File: src/rtl/dmem_byte_engine.sv
// -----------------------------------------------------------------------------
// dmem_byte_engine
//
// Byte-addressable data memory for the MEM stage. Storage has a single
// byte-wide port, so an N-byte access is serialised over N cycles by a small
// FSM (IDLE -> XFER -> RESP). Reads are zero- or sign-extended to DATA_W.
//
// Parameters
//   DATA_W  access width in bits (multiple of 8, 8..64)
//   ADDR_W  request address width
//   DEPTH   storage size in bytes (power of two, >= 2, <= 2**ADDR_W)
//
// Ports
//   clk          clock, rising edge
//   reset        asynchronous active-high reset
//   req_valid    request present
//   req_ready    engine idle and able to accept a request
//   req_write    1 = write, 0 = read
//   req_size     log2 of the byte count
//   req_signed   reads: 1 = sign-extend, 0 = zero-extend
//   req_addr     byte address of the lowest byte
//   req_wdata    write data, little-endian
//   resp_valid   one-cycle response pulse (reads and writes)
//   resp_rdata   read result; 0 for writes and errors
//   resp_err     request was rejected
//
// Optional feature
//   DMEM_ALIGN_CHECK_EN  when defined, an address that is not a multiple of
//                        the access size is rejected with an error response.
// -----------------------------------------------------------------------------
module dmem_byte_engine #(
    parameter int unsigned DATA_W = 16,
    parameter int unsigned ADDR_W = 16,
    parameter int unsigned DEPTH  = 256
) (
    input  logic              clk,
    input  logic              reset,
    input  logic              req_valid,
    output logic              req_ready,
    input  logic              req_write,
    input  logic [1:0]        req_size,
    input  logic              req_signed,
    input  logic [ADDR_W-1:0] req_addr,
    input  logic [DATA_W-1:0] req_wdata,
    output logic              resp_valid,
    output logic [DATA_W-1:0] resp_rdata,
    output logic              resp_err
);

    localparam int unsigned NumBytes = DATA_W / 8;
    localparam int unsigned AddrLsb  = $clog2(DEPTH);
    localparam int unsigned MemAw    = (AddrLsb > 0) ? AddrLsb : 1;

    typedef enum logic [1:0] {
        StIdle,
        StXfer,
        StResp
    } state_e;

    // -------------------------------------------------------------------------
    // Request decode and error detection (evaluated in IDLE, used at T0)
    // -------------------------------------------------------------------------
    logic [3:0] req_nbytes;
    logic       size_err;
    logic       range_err;
    logic       align_err;
    logic       req_err;

    always_comb begin
        req_nbytes = 4'd1 << req_size;
        size_err   = 32'(req_nbytes) > NumBytes;
    end

    // Any address bit above the storage index range makes the request invalid.
    if (AddrLsb < ADDR_W) begin : g_range_chk
        assign range_err = |req_addr[ADDR_W-1:AddrLsb];
    end else begin : g_no_range_chk
        assign range_err = 1'b0;
    end

`ifdef DMEM_ALIGN_CHECK_EN
    // Low address bits must be zero under the access-size mask.
    assign align_err = |(3'(req_addr) & 3'(req_nbytes - 4'd1));
`else
    assign align_err = 1'b0;
`endif

    assign req_err = size_err | range_err | align_err;

    // -------------------------------------------------------------------------
    // State
    // -------------------------------------------------------------------------
    state_e             state_q;
    logic               write_q;
    logic [3:0]         nbytes_q;
    logic               signed_q;
    logic [MemAw-1:0]   addr_q;
    logic [DATA_W-1:0]  wdata_q;
    logic [2:0]         cnt_q;
    logic [DATA_W-1:0]  acc_q;
    logic               resp_valid_q;
    logic [DATA_W-1:0]  resp_rdata_q;
    logic               resp_err_q;

    assign req_ready  = (state_q == StIdle);
    assign resp_valid = resp_valid_q;
    assign resp_rdata = resp_rdata_q;
    assign resp_err   = resp_err_q;

    // -------------------------------------------------------------------------
    // Byte storage: one port, shared by reads and writes. Not reset.
    // -------------------------------------------------------------------------
    logic [7:0]       mem [DEPTH];
    logic [MemAw-1:0] mem_addr;
    logic [7:0]       mem_rbyte;
    logic [7:0]       wr_byte;
    logic             mem_we;
    logic             last_byte;

    // Address arithmetic is modulo DEPTH, so wrapping accesses fall out here.
    assign mem_addr  = addr_q + MemAw'(cnt_q);
    assign mem_rbyte = mem[mem_addr];
    assign wr_byte   = 8'(wdata_q >> {cnt_q, 3'b000});
    assign mem_we    = (state_q == StXfer) && write_q;
    assign last_byte = (cnt_q == 3'(nbytes_q - 4'd1));

    always_ff @(posedge clk) begin
        if (mem_we) begin
            mem[mem_addr] <= wr_byte;
        end
    end

    // -------------------------------------------------------------------------
    // Read assembly and extension. rdata_asm merges the byte being read this
    // cycle into the accumulator so the final value is ready on the last edge.
    // -------------------------------------------------------------------------
    logic [DATA_W-1:0] rdata_asm;
    logic [DATA_W-1:0] rdata_ext;
    logic              sign_bit;

    always_comb begin
        rdata_asm = acc_q;
        for (int b = 0; b < int'(NumBytes); b++) begin
            if (b == int'(cnt_q)) begin
                rdata_asm[8*b +: 8] = mem_rbyte;
            end
        end

        sign_bit = 1'b0;
        for (int b = 0; b < int'(NumBytes); b++) begin
            if (b == int'(nbytes_q) - 1) begin
                sign_bit = rdata_asm[8*b+7];
            end
        end

        rdata_ext = rdata_asm;
        for (int b = 0; b < int'(NumBytes); b++) begin
            if (b >= int'(nbytes_q)) begin
                rdata_ext[8*b +: 8] = {8{sign_bit & signed_q}};
            end
        end
    end

    // -------------------------------------------------------------------------
    // Control FSM with registered response outputs
    // -------------------------------------------------------------------------
    always_ff @(posedge clk or posedge reset) begin
        if (reset) begin
            state_q      <= StIdle;
            write_q      <= 1'b0;
            nbytes_q     <= 4'd0;
            signed_q     <= 1'b0;
            addr_q       <= '0;
            wdata_q      <= '0;
            cnt_q        <= 3'd0;
            acc_q        <= '0;
            resp_valid_q <= 1'b0;
            resp_rdata_q <= '0;
            resp_err_q   <= 1'b0;
        end else begin
            case (state_q)
                StIdle: begin
                    if (req_valid) begin
                        write_q  <= req_write;
                        nbytes_q <= req_nbytes;
                        signed_q <= req_signed;
                        addr_q   <= MemAw'(req_addr);
                        wdata_q  <= req_wdata;
                        cnt_q    <= 3'd0;
                        acc_q    <= '0;
                        if (req_err) begin
                            state_q      <= StResp;
                            resp_valid_q <= 1'b1;
                            resp_err_q   <= 1'b1;
                            resp_rdata_q <= '0;
                        end else begin
                            state_q <= StXfer;
                        end
                    end
                end

                StXfer: begin
                    if (!write_q) begin
                        acc_q <= rdata_asm;
                    end
                    if (last_byte) begin
                        state_q      <= StResp;
                        resp_valid_q <= 1'b1;
                        resp_err_q   <= 1'b0;
                        resp_rdata_q <= write_q ? '0 : rdata_ext;
                    end else begin
                        cnt_q <= cnt_q + 3'd1;
                    end
                end

                StResp: begin
                    resp_valid_q <= 1'b0;
                    state_q      <= StIdle;
                end

                default: begin
                    state_q      <= StIdle;
                    resp_valid_q <= 1'b0;
                end
            endcase
        end
    end

endmodule
File: config.mk
export PLATFORM = ihp-sg13g2
export DESIGN_NAME = dmem_byte_engine
export DESIGN_NICKNAME = d
export VERILOG_FILES = /design/src/rtl/dmem_byte_engine.sv
export SDC_FILE = /design/constraint.sdc
export NUM_CORES = 2
export LEC_CHECK = 0
export ABC_AREA = 1
export BUFFER_PORTS_ARGS = -buffer_cell sg13g2_buf_2
export CAP_MARGIN = 40
export CORE_MARGIN = 20
export CORE_UTILIZATION = 40
export DETAILED_ROUTE_END_ITERATION = 6
export GPL_ROUTABILITY_DRIVEN = 0
export GPL_TIMING_DRIVEN = 0
export PLACE_DENSITY_LB_ADDON = 0.3
export SYNTH_ARGS = -nofsm -noshare
export SYNTH_HDL_FRONTEND = slang
export SYNTH_SLANG_ARGS = --single-unit
File: constraint.sdc
create_clock -name clk -period 2.15 [get_ports clk]
set_input_delay 0.3225 -clock clk [delete_from_list [all_inputs] [get_ports clk]]
set_output_delay 0.3225 -clock clk [all_outputs]
set_load 0.01 [all_outputs]
==> out/results.ini <==
[die]
initial_core_util_pct = 40.3
dieArea_um2 = 519000
core-area_um2 = 460000
io_pins = 58
tap_cells = 0
die_x_um = 721
die_h_um = 721
core.rowCount = 179

[worst_setup_path]
cpMostUsedCell = nand2_2
cp_max_fo = 8
setup.worst_path.class = register to register
startpoint_type = register
worst-path-buf-inv = 12
cpPeakStageDelay_ns = 0.58
end_kind = register
crit_family = simple AND/OR/NAND/NOR gates
crit_arrival_ns = 4.54
worst_path_max_delay_cell = nand4_1
required_ns = 2.51

[cts]
clk_path_buf_depth = 4
clock_latency_ns = 0.49
clock_sinks = 2117
cts-buffers-inserted = 346
cts_tree = built
root_buffer = buf_16
cts_max_level = 6
cts.reportedPaths.clkPinSlew_ns = 0.03

[sta]
period_share_pct = 194
drv_slew = 0
worstMarginPinSlew_ns = 0.824
setup_viol = 2080
setup_slack_ns = -2.03
finalCriticalPeriod_ns = 4.18
drv_fanout = 11
tns_ns = -2326.79
rsz0062_at_grt = yes
clock.fmax_mhz = 239
slew_headroom_pct = 67.1
finalHoldViolCount = 0
hold_slack_ns = 0.284
clock_skew_ns = 0.0191

[finish]
nNetsFinal = 14800
synthToLayoutAreaGrowth_pct = 29.1
drive_above_1_share_pct = 14.1
finalInstanceArea_um2 = 239000
stdcell_count = 14900
num-fill-cells = 25300

[placement]
place_inst = 14100
hpwl_mm = 678
placed_area_um2 = 211000
port_buffers = 57

[global_route]
grt_max_degree = 17
grt_pass1_vias = 90400
grt_use_total_pct = 20.1
antenna_found_initial = 91
gr-total-overflow = 0
grt_pass1_wl_mm = 1050

[synth]
ys.flop_type = dfrbpq_1
yosysUniqueCellTypes = 35
synth_area_leader_cell = dfrbpq_1
yosysTopAreaCellShare_pct = 56.0
avgSynthCellArea_um2 = 16.8
seq_area_frac_synth_pct = 56.0
synth_compound_area_share_pct = 16.2
synth_area_leaders = dfrbpq_1 (56%), nand2_1 (13%), o21ai_1 (11%), buf_4 (3.5%), buf_8 (2.4%)
synth-xor-area-share_pct = 0.0627
synthTopCellsByCount = nand2_1 (3254), o21ai_1 (2239), dfrbpq_1 (2117), nor2_1 (489), buf_4 (451)
yosys.area_share.simple_pct = 18.2
synth-seq-cells = 2117
synthMuxAreaShare_pct = 0.206
netlist_area_um2 = 185000
synth.most_common_cell = nand2_1
synth-warning-count = 1
synth_comb_area_leader = simple AND/OR/NAND/NOR gates
netlist_instances = 11000

[route]
post_drt_wl_per_cell_um = 57.2
first_pass_iters = 7
viasPerCell = 7.04
route.detailed.drc = 0
ant_nets = 0
postRouteWirelength_mm = 851
num_vias = 105000
drtIter0Drc = 16000

[pwr]
leakage_nw = 15600
p_int_w = 0.0963
power_switching_w = 0.0601
p_comb_share_pct = 40.7
seq_power_share_pct = 34.5
clockPowerShare_pct = 24.8
powerDensity_nw_per_um2 = 654
max-vdd-ir-drop_v = 0.0314
switching_share_pct = 38.4

[job]
max-cap-violations = 0

[hold_path]
hp-class = register to register

[status]
status = finished with violations
violations = max-fanout violations, negative setup slack

[cell usage in the layout (no fill, tap or decap), types with 229 or more instances in the layout]
cell type	synthesis	layout
nor2b_1	340	340
buf_16	30	587
buf_1	260	957
buf_8	190	399
tiehi	1	2048
a22oi_1	289	289
dfrbpq_1	2117	2113
nor2_1	489	457
buf_2	219	391
nand2_1	3254	3185
buf_4	451	486
o21ai_1	2239	2239
a21oi_1	244	229
[area by class of cell]
| cell class | count | area (um^2) | share of cell area, % |
|---|---|---|---|
| flip-flops and latches | 2117 | 104000 | 43.4 |
| repair buffers | 1337 | 18700 | 7.81 |
| plain buffers | 1143 | 18500 | 7.75 |
| clock buffers | 373 | 16900 | 7.07 |
| tie cells | 2048 | 14900 | 6.21 |
| diodes | 116 | 631 | 0.264 |
| inverters | 201 | 1160 | 0.486 |
| clock inverters | 2 | 12.7 | 0.00531 |
| multi-input cells | 7555 | 64700 | 27.1 |
[worst register-to-register path: stages, from the launching register on]
cell and delay (ns):
dfrbpq_2 0.22, xnor2_1 0.14, buf_1 0.10, nand2_2 0.05, buf_2 0.09, a21oi_2 0.08
buf_8 0.10, buf_16 0.08, buf_16 0.08, buf_16 0.09, buf_4 0.10, buf_4 0.11
buf_2 0.25, buf_4 0.22, buf_1 0.14, buf_8 0.15, nand2_1 0.06, nand3_1 0.18
nand2_1 0.07, nand4_1 0.58, a22oi_1 0.49, nand2_1 0.13, nor2_2 0.16, nand4_1 0.20
nand3_1 0.09, nand2_2 0.06, nand2_2 0.04, nand2_2 0.03
[stage by stage]
step	setup slack [ns]	utilization [%]	total power (W)
finish	-2.03	52.0	0.156
global route	-1.97	51.9	0.155
CTS	-2.02	50.9	0.149
detailed placement	-5.41	45.8	0.106
global placement	-2.10	43.6	0.0945
floorplan	0.0137	-	0.0679
[state kept, by name (all words and copies together) (netlist names), 2 cells and up]
name,flops
resp_rdata,16
wdata_q,16
state_q,2
addr_q,8
acc_q,16
nbytes_q,4
cnt_q,3
mem,2048
[worst paths after layout]
kind / depth (start not counted) / slack, ns / from / to
hold reg to reg: 2 / 0.28 / mem[245][6]$_DFFE_PP_ / mem[245][6]$_DFFE_PP_
setup reg to reg: 27 / -2.03 / cnt_q[1]$_DFFE_PP0P_ / resp_rdata[10]$_DFFE_PP0P_
max in group asynchronous: 5 / 1.33 / reset / resp_err$_DFFE_PP0P_
hold / removal: 2 / 0.28 / mem[245][6]$_DFFE_PP_ / mem[245][6]$_DFFE_PP_
min in group asynchronous: 4 / 0.37 / reset / addr_q[3]$_DFFE_PP0P_
setup / recovery: 27 / -2.03 / cnt_q[1]$_DFFE_PP0P_ / resp_rdata[10]$_DFFE_PP0P_
[timing repair]
item	4_1_cts	5_1_grt
pin swaps	71	127
resized for setup	639	464
endpoints found under the setup margin	2080	2080
setup buffers	156	111
hold buffers	33	0
hold endpoints to repair	31	0
[layer usage]
layer	share of wire (%)	routed length, um	GRT usage (%)	vias up
Metal1	-	-	-	43900
Metal2	34	291000	38.4	49400
Metal3	43	365000	32.5	9868
Metal4	18	153000	7.69	1684
Metal5	5.0	42900	2.61	-
[cells by family after synthesis]
family / after synthesis
DFF: 2117
buffers and inverters: 1351
muxes: 21
xor gates and xnor gates: 8
other: 1
AOI/OAI and AO/OA: 3087
and+or+nand+nor: 4439
[power groups by stage]
stage	clock (W)	sequential [W]	combinational, W
final	0.0388	0.0540	0.0636
after global routing	0.0395	0.0540	0.0617
after CTS	0.0380	0.0540	0.0569
after detailed placement	0	0.0544	0.0520
after global placement	0	0.0544	0.0401
after floorplan	0	0.0544	0.0136
Note: power is estimated with default switching activity, not from simulation.
